**src/rtl/mux8x1_rr_if.sv**
```systemverilog
// rtl/mux8x1_rr_if.sv - lane-side and result-side handshake bundle for mux8x1_rr
interface mux8x1_rr_if #(
    parameter int WIDTH = 1
);
    logic [8*WIDTH-1:0] in_data;
    logic [7:0]         in_valid;
    logic [7:0]         in_ready;
    logic [WIDTH-1:0]   result;
    logic [2:0]         sel;
    logic               out_valid;
    logic               out_ready;

    modport master (
        output in_data, in_valid, out_ready,
        input  in_ready, result, sel, out_valid
    );

    modport slave (
        input  in_data, in_valid, out_ready,
        output in_ready, result, sel, out_valid
    );
endinterface

```
**src/rtl/mux8x1_rr.sv**
```systemverilog
// rtl/mux8x1_rr.sv - 8-lane to 1-lane round-robin mux with registered result and lane index
// Optional fixed-select mode enabled by defining MUX8X1_FORCE_SEL_EN.
module mux8x1_rr #(
    parameter int WIDTH = 1
) (
    input logic clk,
    input logic rst,
`ifdef MUX8X1_FORCE_SEL_EN
    input logic       force_en,
    input logic [2:0] force_sel,
`endif
    mux8x1_rr_if.slave bus
);
    typedef enum logic {EMPTY, FULL} state_t;

    state_t           state_q, state_d;
    logic [2:0]       ptr_q, ptr_d;
    logic [2:0]       sel_q, sel_d;
    logic [WIDTH-1:0] result_q, result_d;

    logic             adv;
    logic [7:0]       eligible;
    logic             found;
    logic [2:0]       gnt_idx;
    logic [2:0]       idx;
    logic             grant;
    logic [7:0]       in_ready_c;

    always_comb begin
        adv      = (state_q == EMPTY) || bus.out_ready;
        eligible = bus.in_valid;
`ifdef MUX8X1_FORCE_SEL_EN
        if (force_en) begin
            eligible = bus.in_valid & (8'b1 << force_sel);
        end
`endif
        // First eligible lane scanning upward from ptr, wrapping 7->0.
        found   = 1'b0;
        gnt_idx = 3'd0;
        idx     = 3'd0;
        for (int i = 0; i < 8; i++) begin
            idx = ptr_q + 3'(i);
            if (!found && eligible[idx]) begin
                found   = 1'b1;
                gnt_idx = idx;
            end
        end

        grant      = adv && found && !rst;
        in_ready_c = grant ? (8'b1 << gnt_idx) : 8'b0;

        state_d  = state_q;
        ptr_d    = ptr_q;
        sel_d    = sel_q;
        result_d = result_q;
        if (grant) begin
            state_d  = FULL;
            sel_d    = gnt_idx;
            result_d = bus.in_data[int'(gnt_idx)*WIDTH +: WIDTH];
`ifdef MUX8X1_FORCE_SEL_EN
            if (!force_en) begin
                ptr_d = gnt_idx + 3'd1;
            end
`else
            ptr_d = gnt_idx + 3'd1;
`endif
        end else if (adv) begin
            state_d = EMPTY;
        end
    end

    always_ff @(posedge clk or posedge rst) begin
        if (rst) begin
            state_q  <= EMPTY;
            ptr_q    <= 3'd0;
            sel_q    <= 3'd0;
            result_q <= '0;
        end else begin
            state_q  <= state_d;
            ptr_q    <= ptr_d;
            sel_q    <= sel_d;
            result_q <= result_d;
        end
    end

    assign bus.in_ready  = in_ready_c;
    assign bus.result    = result_q;
    assign bus.sel       = sel_q;
    assign bus.out_valid = (state_q == FULL);
endmodule

```
**src/flat_wrapper.sv**
```systemverilog
// flat-port wrapper written by rule: the top's interface ports become plain ports
module mux8x1_rr_flat 
#(
    parameter int WIDTH = 1
)
  (clk, rst, bus_in_data, bus_in_valid, bus_out_ready, bus_in_ready, bus_result, bus_sel, bus_out_valid);
  mux8x1_rr_if #(.WIDTH(WIDTH)) bus_i ();
  input logic clk;
  input logic rst;
  input wire logic [$bits(bus_i.in_data)-1:0] bus_in_data;
  input wire logic [$bits(bus_i.in_valid)-1:0] bus_in_valid;
  input wire logic [$bits(bus_i.out_ready)-1:0] bus_out_ready;
  output wire logic [$bits(bus_i.in_ready)-1:0] bus_in_ready;
  output wire logic [$bits(bus_i.result)-1:0] bus_result;
  output wire logic [$bits(bus_i.sel)-1:0] bus_sel;
  output wire logic [$bits(bus_i.out_valid)-1:0] bus_out_valid;
  assign bus_i.in_data = bus_in_data;
  assign bus_i.in_valid = bus_in_valid;
  assign bus_i.out_ready = bus_out_ready;
  assign bus_in_ready = bus_i.in_ready;
  assign bus_result = bus_i.result;
  assign bus_sel = bus_i.sel;
  assign bus_out_valid = bus_i.out_valid;
  mux8x1_rr #(.WIDTH(WIDTH)) u_core (.clk(clk), .rst(rst), .bus(bus_i));
endmodule
```
**config.mk**
```make
export PLATFORM = asap7
export DESIGN_NAME = mux8x1_rr_flat
export DESIGN_NICKNAME = d
export VERILOG_FILES = /design/src/rtl/mux8x1_rr_if.sv /design/src/rtl/mux8x1_rr.sv /design/src/flat_wrapper.sv
export SDC_FILE = /design/constraint.sdc
export NUM_CORES = 1
export LEC_CHECK = 0
export BUFFER_PORTS_ARGS = -buffer_cell BUFx2_ASAP7_75t_R
export CAP_MARGIN = 20
export CORE_MARGIN = 1.5
export CORE_UTILIZATION = 50
export CORNER = WC
export DETAILED_ROUTE_END_ITERATION = 8
export GPL_ROUTABILITY_DRIVEN = 0
export PLACE_DENSITY = 0.73
export SYNTH_ARGS = -nofsm -noshare
export SYNTH_HDL_FRONTEND = slang
export SYNTH_SLANG_ARGS = --single-unit
```
**constraint.sdc**
```tcl
# times in ps, capacitances in fF
create_clock -name clk -period 1180 [get_ports clk]
set_input_delay 59 -clock clk [delete_from_list [all_inputs] [get_ports clk]]
set_output_delay 59 -clock clk [all_outputs]
set_load 1 [all_outputs]
```
Yosys cells after proc, flatten, opt, wreduce, memory -nomap -nowiden. Index checks and enable logic that the tools add are counted.

Bits in registers: 8. Input port bits: 19. Output and inout port bits: 13.

$add $sub $neg: 8. Order comparisons: 8. Shifts and indexed selects: 2. Mux-type cells: 35. Bitwise gates (word level): 1. Reductions and logical operators: 19.

Operators with widths (number): $lt A3 B4 Y1 const B (8); $bmux W1 S3 (8); $mux W3 (8); $mux W1 (18); $add A3 B3 Y3 const B (4); $logic_and A1 B1 Y1 (9); $logic_not A1 Y1 (8); $mux W8 (1); $shiftx A8 B4 Y1 (1); $shl A1 B3 Y8 const A (1); $add A3 B1 Y3 const B (2); $add A3 B2 Y3 const B (2); $reduce_bool A2 Y1 (1); $logic_or A1 B1 Y1 (1); $not A1 Y1 (1).

Longest topological paths before layout. Gate-level depths: netlist of the first run.

Word-level depth: 27. Depth in mapped cells: 12. Gate-level depth less buffers: 9.

Least setup slack after synthesis of the first run. Ideal clock, no wire load.

Path type: reg-to-output. Start: reg u_core.ptr_q[1]. End: out bus_in_ready[1]. Arrival time: 599.0 ps. Required time: 1121.0 ps. Path slack: 522.0 ps. Cell stages (with the launch flop): 12. Cell sequence: DFFASRHQNx1 > BUFx6f > BUFx12f > AND2x2 > AOI211x1 > NOR3x1 > OR4x1 > OR4x1 > OA31x2 > OAI21x1 > NOR2x2 > AND2x2.

Word-level cells in the longest chain between the ends: 27. Elaborated cells between the ends (all ways): 57. Those cells by class: add/sub: 7; shift: 1; mux: 33; reduce/logical: 16.

Ends and longest elaborated chain: start: declaration (RTL line mux8x1_rr.sv:17) `logic [2:0] ptr_q, ptr_d;`; start signal: assignment (RTL line mux8x1_rr.sv:80) `ptr_q <= ptr_d;`; branches (longest 26 deep; another with $add A3 B1 Y3); $mux W8 * (RTL line mux8x1_rr.sv:50) `in_ready_c = grant ? (8'b1 << gnt_idx) : 8'b0;`; end: declaration (RTL line flat_wrapper.sv:13) `output wire logic [$bits(bus_i.in_ready)-1:0] bus_in_ready;`.

Mark *: on every way between the ends. The select of a mux whose other input is x is not followed.

Final worst setup path of the first run.
Start: reg u_core.ptr_q[0]. End: out bus_in_ready[1].

The elaborated chain is that of the path after synthesis.

==> impl_metrics.xml, run 1 <==
<?xml version="1.0" encoding="UTF-8"?>
<metrics>
  <group name="grt">
    <metric name="grt_start_max_net_pins" unit="">35</metric>
    <metric name="number_of_global_route_vias_before_repair" unit="">1931</metric>
    <metric name="first_pass_grt_wire_length" unit="um">889</metric>
    <metric name="global_route.overflow_total" unit="">0</metric>
    <metric name="gr-usage-all-layers" unit="%">6.52</metric>
  </group>
  <group name="synthesis">
    <metric name="syn_inst" unit="">211</metric>
    <metric name="synth_area" unit="sq um">25.5</metric>
    <metric name="synthDominantCellAreaShare" unit="%">11.9</metric>
    <metric name="ys.warnings.count" unit="">1</metric>
    <metric name="synth.yosys.seq_area_share" unit="%">11.9</metric>
    <metric name="synth_flop_cell" unit="">DFFASRHQNx1</metric>
    <metric name="yosysTopAreaCell" unit="">DFFASRHQNx1</metric>
    <metric name="synth-seq-cells" unit="">8</metric>
    <metric name="ys_top_cells_by_area" unit="">DFFASRHQNx1 12%, NOR3x1 7.6%, OA211x2 6.0%</metric>
    <metric name="synth_cell_type_count" unit="">41</metric>
    <metric name="async_reset_ff_share" unit="%">100</metric>
    <metric name="avgSynthCellArea" unit="sq um">0.121</metric>
  </group>
  <group name="sta">
    <metric name="fmax" unit="MHz">1050</metric>
    <metric name="timing.setup.tns" unit="ps">0</metric>
    <metric name="slew-limit-headroom" unit="%">24.6</metric>
    <metric name="tightest_slew" unit="ps">241</metric>
    <metric name="final_period_minus_worst_setup_slack" unit="ps">951</metric>
    <metric name="timing.final.crit_share" unit="%">80.6</metric>
    <metric name="finalSetupViolations" unit="">0</metric>
    <metric name="rsz0062_at_grt" unit="">no</metric>
    <metric name="final_hold_viol_count" unit="">0</metric>
    <metric name="slew_viol_final" unit="">0</metric>
    <metric name="final.hold.worst_slack" unit="ps">27.4</metric>
    <metric name="final_worst_clock_skew" unit="ps">3.75</metric>
  </group>
  <group name="worst_setup_path">
    <metric name="timing.critical_path.slowest_stage_cell" unit="">DFFASRHQNx1</metric>
    <metric name="timing.critical_path.cells" unit="">INVx1, AOI211x1, NOR3x1, OR4x1, OR4x1, OA31x2, OAI21x1, NOR2x2, AND2x2, BUFx2</metric>
    <metric name="critical_path_required" unit="ps">1121</metric>
    <metric name="setup.worst_path.start_class" unit="">register</metric>
    <metric name="signal_arrival_time_at_the_worst_endpoint" unit="ps">892</metric>
    <metric name="cp_common_cell" unit="">OR4x1</metric>
    <metric name="cp_max_fanout" unit="">20</metric>
    <metric name="end_kind" unit="">output pin</metric>
    <metric name="timing.critical_path.slowest_cell_delay" unit="ps">187</metric>
    <metric name="critical_path_class" unit="">reg2out</metric>
  </group>
  <group name="clocking">
    <metric name="cts_hold_buffers" unit="">0</metric>
    <metric name="cts_max_path_buffers" unit="">2</metric>
    <metric name="clock-root-buffer" unit="">BUFx2</metric>
    <metric name="post_cts_resize_count" unit="">0</metric>
    <metric name="cts_tree" unit="">done</metric>
    <metric name="insertion_delay" unit="ps">56</metric>
    <metric name="htree_num_levels" unit="">1</metric>
    <metric name="cts-buffers-inserted" unit="">3</metric>
    <metric name="cts.repair_timing.setup_buffer_count" unit="">0</metric>
    <metric name="cts.reportedPaths.clkPinSlew" unit="ps">24</metric>
    <metric name="clock_sink_count" unit="">8</metric>
  </group>
  <group name="floorplanning">
    <metric name="start_util" unit="%">53.3</metric>
    <metric name="core-area" unit="sq um">47.7</metric>
    <metric name="site_rows" unit="">25</metric>
    <metric name="die_area" unit="sq um">103</metric>
    <metric name="chipHeight" unit="um">10.1</metric>
    <metric name="fp.dieW" unit="um">10.1</metric>
    <metric name="pin_count" unit="">32</metric>
  </group>
  <group name="detailed_routing">
    <metric name="totalWireLength" unit="um">548</metric>
    <metric name="post_drt_wl_per_cell" unit="um">1.87</metric>
    <metric name="firstDrtPassIters" unit="">3</metric>
    <metric name="post_drt_via_cell_ratio" unit="">7.42</metric>
    <metric name="dr_total_vias" unit="">2173</metric>
    <metric name="drc" unit="">0</metric>
    <metric name="highest_signal_layer" unit="">M5</metric>
    <metric name="wl_m2" unit="um">220</metric>
    <metric name="detailedRoute.firstIterationViolations" unit="">63</metric>
    <metric name="dr_wl_m3" unit="um">258</metric>
    <metric name="detail-route-antenna-nets" unit="">0</metric>
    <metric name="m4_routed_wirelength" unit="um">52</metric>
  </group>
  <group name="placed_design">
    <metric name="place_inst" unit="">290</metric>
    <metric name="dpl.hpwl" unit="um">449</metric>
    <metric name="port_buffers" unit="">31</metric>
  </group>
  <group name="final_layout">
    <metric name="fill_cells" unit="">282</metric>
    <metric name="mostFrequentLayoutCell" unit="">BUFx2</metric>
    <metric name="fin_nets" unit="">264</metric>
    <metric name="final_cell_count_no_fill" unit="">293</metric>
    <metric name="antenna-diode-count" unit="">0</metric>
    <metric name="area_delta_synth_final" unit="%">12.8</metric>
    <metric name="most-common-layout-cells" unit="">35 x BUFx2, 19 x INVx1, 17 x AND2x2</metric>
    <metric name="fraction_of_layout_cells_with_a_size_suffix_above_1" unit="%">42.8</metric>
  </group>
  <group name="flow_run">
    <metric name="max_cap_viol_count" unit="">0</metric>
  </group>
  <group name="run_status">
    <metric name="status" unit="">finished clean</metric>
  </group>
  <group name="worst_hold_path">
    <metric name="hp-class" unit="">in2async</metric>
  </group>
</metrics>
==> worst max-delay path, delay by kind of cell, from the launching register on <==
kind,cells,cell delay [ps]
buffers and inverters,2,159
and+or+nand+nor,5,308
AOI/OAI and AO/OA,3,176
DFF,1,187
==> per-stage QoR <==
step | instance area [sq um] | worst slack (ps) | util [%]
detailed placement | 28.5 | 298 | 59.7
global route | 28.7 | 197 | 60.1
floorplan | 25.8 | 522 | -
CTS | 28.7 | 238 | 60.1
finish | 28.7 | 229 | 60.1
global placement | 28.5 | 308 | 59.7
==> final timing paths <==
check	startpoint	end	slack, ps	cells past startpoint
hold reg to reg	u_core.bus.sel[0]$_DFFE_PP0P_	u_core.bus.sel[0]$_DFFE_PP0P_	85	1
max in group asynchronous	rst	u_core.bus.out_valid$_DFFE_PP0P_	1122	2
setup reg to reg	u_core.ptr_q[0]$_DFFE_PP0P_	u_core.ptr_q[2]$_DFFE_PP0P_	301	9
min in group clk	bus_out_ready	u_core.bus.out_valid$_DFFE_PP0P_	52	3
setup / recovery	u_core.ptr_q[0]$_DFFE_PP0P_	bus_in_ready[1]	229	10
hold / removal	rst	u_core.bus.sel[0]$_DFFE_PP0P_	27	2
==> cell families after synthesis <==
kind of cell / count (synthesis) / share of synthesized area, %
AND/OR/NAND/NOR: 100 / 40.7
buffers and inverters: 31 / 8.30
other: 1 / 0.172
XOR/XNOR: 9 / 5.67
AO/OA/AOI/OAI: 62 / 33.2
flip-flops: 8 / 11.9
==> Yosys cell counts (5+ instances only) <==
library cell  count
AND2x2           17
AND3x1            9
AND5x1            5
AO21x1            6
AOI211x1          6
BUFx3             5
DFFASRHQNx1       8
INVx1            19
NAND2x1          11
NOR3x1           12
OA211x2          13
OA21x2           10
OAI21x1           5
OR2x2             5
OR3x1            16
OR4x1             8
XNOR2x2           6
==> registers in the layout (all words and copies together) (netlist names) <==
signal	cells
u_core.bus.out_valid	1
u_core.bus.result	1
u_core.bus.sel	3
u_core.ptr_q	3
==> per-layer routing <==
metal | track usage (%) | vias to the layer above
M7 | 0 | -
M6 | 0 | 0
M5 | 1.21 | 0
M4 | 1.49 | 22
M3 | 12.7 | 137
M2 | 16.0 | 1163
M1 | - | 851
==> final cells by class <==
type / instances / area, sq um / area share, %
well taps: 50 / 1.46 / 5.08
clock buffers: 3 / 0.219 / 0.762
tie cells: 8 / 0.350 / 1.22
inverters: 21 / 1.05 / 3.66
repair buffers: 32 / 2.33 / 8.13
flip-flops and latches: 8 / 3.03 / 10.6
multi-input cells: 171 / 20.3 / 70.6
Power of run 1 is left out: the tool's default activity adds up to more than one toggle a clock period on the data nets, which glitch-free logic cannot reach.
==> inputs of run 2 (changes only) <==
--- a/config.mk
+++ b/config.mk
@@ -5,6 +5,7 @@
 export SDC_FILE = /design/constraint.sdc
 export NUM_CORES = 1
 export LEC_CHECK = 0
+export ABC_AREA = 1
 export BUFFER_PORTS_ARGS = -buffer_cell BUFx2_ASAP7_75t_R
 export CAP_MARGIN = 20
 export CORE_MARGIN = 1.5
@@ -12,7 +13,7 @@
 export CORNER = WC
 export DETAILED_ROUTE_END_ITERATION = 8
 export GPL_ROUTABILITY_DRIVEN = 0
-export PLACE_DENSITY = 0.73
+export PLACE_DENSITY = 0.75
 export SYNTH_ARGS = -nofsm -noshare
 export SYNTH_HDL_FRONTEND = slang
 export SYNTH_SLANG_ARGS = --single-unit
==> constraint.sdc (replaced) <==
# times in ps, capacitances in fF
create_clock -name clk -period 775 [get_ports clk]
set_input_delay 38.75 -clock clk [delete_from_list [all_inputs] [get_ports clk]]
set_output_delay 38.75 -clock clk [all_outputs]
set_load 1 [all_outputs]
==> run 2 against run 1 <==
  * Non-clock buffer count grew 61
  * Synthesized area grew 10%
  * Routed wire length grew 9.1%
  * Final cell count grew 33%
  * Cell area grew 31%
  * Core utilization grew 8.9 points
  * Clock-buffer cell count is the same
  * Worst setup slack lost 210 ps
  * Register-to-register slack lost 230 ps
  * Worst hold slack lost 13 ps
  * Critical endpoint is now bus_in_ready[3]
==> impl_metrics.xml, run 2 <==
<?xml version="1.0" encoding="UTF-8"?>
<metrics>
  <group name="clocking">
    <metric name="cts_max_path_buffers" unit="">2</metric>
    <metric name="clock_sink_count" unit="">8</metric>
    <metric name="cts.reportedPaths.clkPinSlew" unit="ps">23</metric>
    <metric name="cts-buffers-inserted" unit="">3</metric>
    <metric name="cts_tree" unit="">done</metric>
    <metric name="cts_hold_buffers" unit="">0</metric>
    <metric name="htree_num_levels" unit="">1</metric>
    <metric name="clock-root-buffer" unit="">BUFx2</metric>
    <metric name="insertion_delay" unit="ps">55</metric>
  </group>
  <group name="worst_setup_path">
    <metric name="setup.worst_path.start_class" unit="">register</metric>
    <metric name="timing.critical_path.slowest_stage_cell" unit="">DFFASRHQNx1</metric>
    <metric name="setup.reg_to_reg.worst_slack" unit="ps">67</metric>
    <metric name="timing.critical_path.cells" unit="">BUFx6f, XOR2x2, BUFx6f, NAND2x1, AOI21x1, NOR2x1, NAND3x2, NOR2x2, NAND3x2, NOR2x2, NAND2x2, NAND3x2, INVx5, AND2x4, INVx3, OR2x6, INVx2, BUFx2</metric>
    <metric name="timing.critical_path.buf_inv" unit="">6</metric>
    <metric name="cp_max_fanout" unit="">5</metric>
    <metric name="critical_path_class" unit="">reg2out</metric>
    <metric name="timing.critical_path.slowest_cell_delay" unit="ps">108</metric>
    <metric name="end_kind" unit="">output pin</metric>
    <metric name="crit_family" unit="">simple AND/OR/NAND/NOR gates</metric>
    <metric name="signal_arrival_time_at_the_worst_endpoint" unit="ps">715</metric>
    <metric name="critical_path_required" unit="ps">736</metric>
    <metric name="cp_common_cell" unit="">NAND3x2</metric>
  </group>
  <group name="sta">
    <metric name="final_hold_viol_count" unit="">0</metric>
    <metric name="final.hold.worst_slack" unit="ps">14.0</metric>
    <metric name="slew-limit-headroom" unit="%">56.3</metric>
    <metric name="slew_viol_final" unit="">0</metric>
    <metric name="fmax" unit="MHz">1330</metric>
    <metric name="finalSetupViolations" unit="">0</metric>
    <metric name="final_period_minus_worst_setup_slack" unit="ps">754</metric>
    <metric name="final_worst_clock_skew" unit="ps">3.65</metric>
    <metric name="rsz0062_at_grt" unit="">yes</metric>
    <metric name="tightest_slew" unit="ps">140</metric>
    <metric name="timing.final.crit_share" unit="%">97.3</metric>
  </group>
  <group name="synthesis">
    <metric name="synth-seq-cells" unit="">8</metric>
    <metric name="ys.warnings.count" unit="">1</metric>
    <metric name="avgSynthCellArea" unit="sq um">0.116</metric>
    <metric name="synth.yosys.seq_area_share" unit="%">10.8</metric>
    <metric name="post-synth-top-count-cell" unit="">NOR2x1</metric>
    <metric name="post_synth_most_frequent_cells" unit="">42 x NOR2x1, 32 x NAND2x1, 26 x INVx1</metric>
    <metric name="yosysTopAreaCell" unit="">NOR2x1</metric>
    <metric name="syn_inst" unit="">241</metric>
    <metric name="synthDominantCellAreaShare" unit="%">13.1</metric>
    <metric name="async_reset_ff_share" unit="%">100</metric>
    <metric name="synth_cell_type_count" unit="">32</metric>
    <metric name="synth_flop_cell" unit="">DFFASRHQNx1</metric>
    <metric name="synth_area" unit="sq um">28.1</metric>
    <metric name="ys_top_cells_by_area" unit="">NOR2x1 13%, DFFASRHQNx1 11%, NAND2x1 10%</metric>
  </group>
  <group name="grt">
    <metric name="number_of_global_route_vias_before_repair" unit="">2067</metric>
    <metric name="first_pass_grt_wire_length" unit="um">924</metric>
    <metric name="grt_start_max_net_pins" unit="">14</metric>
    <metric name="global_route.overflow_total" unit="">0</metric>
    <metric name="gr-usage-all-layers" unit="%">6.28</metric>
  </group>
  <group name="floorplanning">
    <metric name="chipHeight" unit="um">10.5</metric>
    <metric name="pin_count" unit="">32</metric>
    <metric name="site_rows" unit="">27</metric>
    <metric name="die_area" unit="sq um">110</metric>
    <metric name="core-area" unit="sq um">54.3</metric>
    <metric name="start_util" unit="%">51.7</metric>
    <metric name="fp.dieW" unit="um">10.5</metric>
  </group>
  <group name="detailed_routing">
    <metric name="drc" unit="">0</metric>
    <metric name="dr_total_vias" unit="">2257</metric>
    <metric name="post_drt_via_cell_ratio" unit="">5.79</metric>
    <metric name="detail-route-antenna-nets" unit="">0</metric>
    <metric name="detailedRoute.firstIterationViolations" unit="">17</metric>
    <metric name="totalWireLength" unit="um">598</metric>
    <metric name="post_drt_wl_per_cell" unit="um">1.53</metric>
    <metric name="firstDrtPassIters" unit="">2</metric>
    <metric name="dr_wl_m3" unit="um">330</metric>
    <metric name="m4_routed_wirelength" unit="um">36</metric>
    <metric name="wl_m2" unit="um">216</metric>
  </group>
  <group name="final_layout">
    <metric name="area_delta_synth_final" unit="%">33.5</metric>
    <metric name="most-common-layout-cells" unit="">83 x BUFx2, 36 x NOR2x1, 25 x NAND2x1</metric>
    <metric name="fin_nets" unit="">357</metric>
    <metric name="combined_area_of_the_multi_input_logic_cells" unit="sq um">22.7</metric>
    <metric name="area.sequential" unit="sq um">3.03</metric>
    <metric name="fill_cells" unit="">299</metric>
    <metric name="mostFrequentLayoutCell" unit="">BUFx2</metric>
    <metric name="antenna-diode-count" unit="">0</metric>
    <metric name="fraction_of_layout_cells_with_a_size_suffix_above_1" unit="%">49.4</metric>
  </group>
  <group name="placed_design">
    <metric name="port_buffers" unit="">31</metric>
    <metric name="dpl.hpwl" unit="um">453</metric>
  </group>
  <group name="flow_run">
    <metric name="max_cap_viol_count" unit="">0</metric>
  </group>
  <group name="worst_hold_path">
    <metric name="hp-class" unit="">in2async</metric>
  </group>
  <group name="run_status">
    <metric name="status" unit="">finished clean</metric>
  </group>
</metrics>
-- run 2: changes by cell type in the layout (fill, tap and decap cells not counted), sizes merged, moves of 7 or more --
cell | before | now
AOI21 | 3 | 21
OR3 | 17 | 2
INV | 21 | 35
NOR2 | 6 | 49
NAND3 | 2 | 18
NOR3 | 12 | 5
OA211 | 13 | 0
OR4 | 8 | 0
BUF | 35 | 96
NAND2 | 11 | 40
OAI21 | 5 | 20
AND2 | 18 | 9
-- run 2: final cells by class --
type | count | share of cell area, %
Tie cell | 8 | 0.934
Multi-Input combinational cell | 189 | 60.5
Clock buffer | 3 | 0.584
Inverter | 35 | 5.33
Timing Repair Buffer | 93 | 20.3
Tap cell | 54 | 4.20
Sequential cell | 8 | 8.09
-- run 2: logic make-up after synthesis --
| kind of cell | synth area share [%] |
|---|---|
| flip-flops | 10.8 |
| XOR/XNOR | 3.43 |
| AND/OR/NAND/NOR | 52.8 |
| buffers and inverters | 11.6 |
| other | 0.156 |
| AO/OA/AOI/OAI | 21.1 |
-- run 2: metrics by stage --
step | util (%) | cell area, sq um | TNS, ps | std cells | worst slack (ps)
5_1_grt | 69.0 | 37.5 | -35.5 | 390 | -9.34
4_1_cts | 64.0 | 34.8 | -4.54 | 365 | -4.54
2_1_floorplan | - | 28.4 | 0 | 248 | 105
3_5_place_dp | 58.0 | 31.5 | 0 | 333 | 16.4
6_report | 69.0 | 37.5 | 0 | 390 | 21.0
3_3_place_gp | 58.0 | 31.5 | 0 | 333 | 27.9
-- run 2: worst paths after layout --
check,start,end,cells past startpoint
setup reg to reg,u_core.ptr_q[0]$_DFFE_PP0P_,u_core.bus.result$_DFFE_PP0P_,17
max in group asynchronous,rst,u_core.bus.sel[0]$_DFFE_PP0P_,2
min in group clk,bus_out_ready,u_core.bus.out_valid$_DFFE_PP0P_,3
hold reg to reg,u_core.bus.sel[0]$_DFFE_PP0P_,u_core.bus.sel[0]$_DFFE_PP0P_,2
setup / recovery,u_core.ptr_q[0]$_DFFE_PP0P_,bus_in_ready[3],18
hold / removal,rst,u_core.bus.sel[2]$_DFFE_PP0P_,2
-- run 2: routing by layer --
metal / GRT usage (%) / part of all wire (%) / vias up
M1: - / - / 940
M2: 13.5 / 36 / 1188
M3: 13.8 / 55 / 108
M4: 1.24 / 6.0 / 21
M5: 1.51 / 2.5 / 0
M6: 0 / 0 / 0
M7: 0 / 0 / -
-- run 2: repair_timing --
item,4_1_cts,5_1_grt
setup endpoints to repair,8,8
pin swaps,20,38
setup buffers,28,25
gates resized for setup,12,21
gates cloned,1,0
Power of run 2 is left out for the same reason.
==> inputs of run 3 (changes only) <==
--- a/config.mk
+++ b/config.mk
@@ -13,7 +13,8 @@
 export CORNER = WC
 export DETAILED_ROUTE_END_ITERATION = 8
 export GPL_ROUTABILITY_DRIVEN = 0
-export PLACE_DENSITY = 0.75
+export PLACE_DENSITY = 0.86
 export SYNTH_ARGS = -nofsm -noshare
 export SYNTH_HDL_FRONTEND = slang
 export SYNTH_SLANG_ARGS = --single-unit
+export TNS_END_PERCENT = 100
==> run 3 against run 2 <==
  * Worst setup slack worse by 0.66 ps
  * Cell area down 5.6%
  * Maximum frequency about the same
  * Register-to-register slack better by 22 ps
  * Core utilization down 3.9 points
  * Non-clock buffer count down 17
  * Critical path depth unchanged
  * Global-route usage down 0.52 points
  * First-iteration DRC count down 41%
  * Sequential cell count unchanged
  * Via count down 1.9%
  * Die area unchanged
==> impl_metrics.xml, run 3 (synthesis results as in run 2) <==
<?xml version="1.0" encoding="UTF-8"?>
<metrics>
  <group name="floorplanning">
    <metric name="die_area" unit="sq um">110</metric>
    <metric name="start_util" unit="%">51.7</metric>
    <metric name="core-area" unit="sq um">54.3</metric>
    <metric name="fp.dieW" unit="um">10.5</metric>
    <metric name="pin_count" unit="">32</metric>
    <metric name="chipHeight" unit="um">10.5</metric>
    <metric name="site_rows" unit="">27</metric>
  </group>
  <group name="clocking">
    <metric name="cts.reportedPaths.clkPinSlew" unit="ps">23</metric>
    <metric name="cts_tree" unit="">done</metric>
    <metric name="htree_num_levels" unit="">1</metric>
    <metric name="clock_sink_count" unit="">8</metric>
    <metric name="cts_max_path_buffers" unit="">2</metric>
    <metric name="insertion_delay" unit="ps">55</metric>
    <metric name="cts-buffers-inserted" unit="">3</metric>
    <metric name="cts_hold_buffers" unit="">0</metric>
    <metric name="clock-root-buffer" unit="">BUFx2</metric>
  </group>
  <group name="sta">
    <metric name="final.hold.worst_slack" unit="ps">14.5</metric>
    <metric name="fmax" unit="MHz">1330</metric>
    <metric name="timing.setup.tns" unit="ps">0</metric>
    <metric name="slew_viol_final" unit="">0</metric>
    <metric name="final_worst_clock_skew" unit="ps">3.76</metric>
    <metric name="final_hold_viol_count" unit="">0</metric>
    <metric name="tightest_slew" unit="ps">142</metric>
    <metric name="worst_slack" unit="ps">20.4</metric>
    <metric name="timing.final.crit_share" unit="%">97.4</metric>
    <metric name="finalSetupViolations" unit="">0</metric>
    <metric name="slew-limit-headroom" unit="%">55.5</metric>
    <metric name="final_period_minus_worst_setup_slack" unit="ps">755</metric>
  </group>
  <group name="placed_design">
    <metric name="dpl.hpwl" unit="um">439</metric>
    <metric name="place_inst" unit="">331</metric>
    <metric name="port_buffers" unit="">31</metric>
    <metric name="detailedPlace.worstSlack" unit="ps">19.0</metric>
  </group>
  <group name="grt">
    <metric name="first_pass_grt_wire_length" unit="um">856</metric>
    <metric name="grt_start_max_net_pins" unit="">15</metric>
    <metric name="number_of_global_route_vias_before_repair" unit="">1952</metric>
    <metric name="gr-usage-all-layers" unit="%">5.76</metric>
    <metric name="global_route.overflow_total" unit="">0</metric>
  </group>
  <group name="run_status">
    <metric name="status" unit="">finished clean</metric>
  </group>
  <group name="worst_setup_path">
    <metric name="setup.worst_path.start_class" unit="">register</metric>
    <metric name="critical_path_required" unit="ps">736</metric>
    <metric name="worst_setup_path_startpoint" unit="">u_core.ptr_q[0]$_DFFE_PP0P_</metric>
    <metric name="cp_max_fanout" unit="">8</metric>
    <metric name="end_kind" unit="">output pin</metric>
    <metric name="rr_startpoint" unit="">u_core.ptr_q[0]$_DFFE_PP0P_</metric>
    <metric name="critical_path_class" unit="">reg2out</metric>
    <metric name="signal_arrival_time_at_the_worst_endpoint" unit="ps">716</metric>
  </group>
  <group name="detailed_routing">
    <metric name="firstDrtPassIters" unit="">2</metric>
    <metric name="post_drt_wl_per_cell" unit="um">1.50</metric>
    <metric name="dr_total_vias" unit="">2215</metric>
    <metric name="post_drt_via_cell_ratio" unit="">5.94</metric>
    <metric name="drc" unit="">0</metric>
    <metric name="dr_wl_m3" unit="um">298</metric>
    <metric name="totalWireLength" unit="um">559</metric>
    <metric name="detail-route-antenna-nets" unit="">0</metric>
    <metric name="m4_routed_wirelength" unit="um">44</metric>
    <metric name="wl_m2" unit="um">201</metric>
    <metric name="detailedRoute.firstIterationViolations" unit="">10</metric>
  </group>
  <group name="final_layout">
    <metric name="mostFrequentLayoutCell" unit="">BUFx2</metric>
    <metric name="fin_nets" unit="">340</metric>
    <metric name="final_cell_count_no_fill" unit="">373</metric>
    <metric name="fraction_of_layout_cells_with_a_size_suffix_above_1" unit="%">43.3</metric>
    <metric name="antenna-diode-count" unit="">0</metric>
    <metric name="area_delta_synth_final" unit="%">26.0</metric>
    <metric name="most-common-layout-cells" unit="">68 x BUFx2, 40 x NOR2x1, 31 x NAND2x1</metric>
  </group>
  <group name="flow_run">
    <metric name="max_cap_viol_count" unit="">0</metric>
  </group>
  <group name="worst_hold_path">
    <metric name="hp-class" unit="">in2async</metric>
  </group>
</metrics>
-- run 3: cell count changes in the layout (fill, tap and decap cells not counted) --
cell / change
BUFx4f: +1
BUFx6f: -1
NOR2x2: -4
AND3x1: +1
NAND2x2: -6
INVx8: +1
BUFx12f: -1
BUFx2: -15
INVx11: -1
NOR2x1: +4
AND3x2: -1
BUFx3: -1
NAND2x1: +6
-- run 3: cell type report --
class	instances	area [sq um]
clock buffers	3	0.219
fillers	262	19.0
inverters	35	1.95
multi-input cells	189	22.1
flip-flops and latches	8	3.03
well taps	54	1.57
tie cells	8	0.350
repair buffers	76	6.14
-- run 3: per-stage QoR --
step                util [%]  cell area [sq um]
global route            65.1               35.4
CTS                     59.7               32.4
detailed placement      57.7               31.4
global placement        57.7               31.4
floorplan                  -               28.4
finish                  65.1               35.4
-- run 3: per-layer routing --
layer / share of wire (%) / vias to the layer above / global-route usage (%)
M4: 7.9 / 23 / 1.13
M1: - / 906 / -
M5: 2.7 / 0 / 1.32
M3: 53 / 106 / 12.1
M7: 0 / - / 0
M6: 0 / 0 / 0
M2: 36 / 1180 / 13.1
-- run 3: path summary, 6_finish.rpt --
path                                                    end  slack (ps)  depth (start not counted)
max in group asynchronous       u_core.ptr_q[1]$_DFFE_PP0P_         726                          2
min in group clk           u_core.bus.out_valid$_DFFE_PP0P_          29                          3
hold reg to reg               u_core.bus.sel[0]$_DFFE_PP0P_         103                          2
setup / recovery                            bus_in_ready[3]          20                         18
hold / removal             u_core.bus.out_valid$_DFFE_PP0P_          14                          2
setup reg to reg              u_core.bus.result$_DFFE_PP0P_          90                         19
-- run 3: timing repair --
action | CTS | global route
setup buffers | 9 | 30
hold endpoints to repair | 0 | 0
endpoints found under the setup margin | 8 | 8
pin swaps | 8 | 21
resized for setup | 2 | 11
-- run 3: worst max-delay path, stage by stage (launching register included) --
cell and delay (ps):
DFFASRHQNx1 99, BUFx6f 46, XOR2x2 77, OAI21x1 36, AOI21x1 31, NOR2x2 41, AOI21x1 33, INVx1 21
AOI21x1 21, NOR2x1 25, NAND2x1 21, NOR2x1 23, NAND2x2 30, NOR2x2 30, INVx3 20, NAND2x2 19
OR2x6 46, INVx2 11, BUFx2 26
Power of run 3 is left out for the same reason.
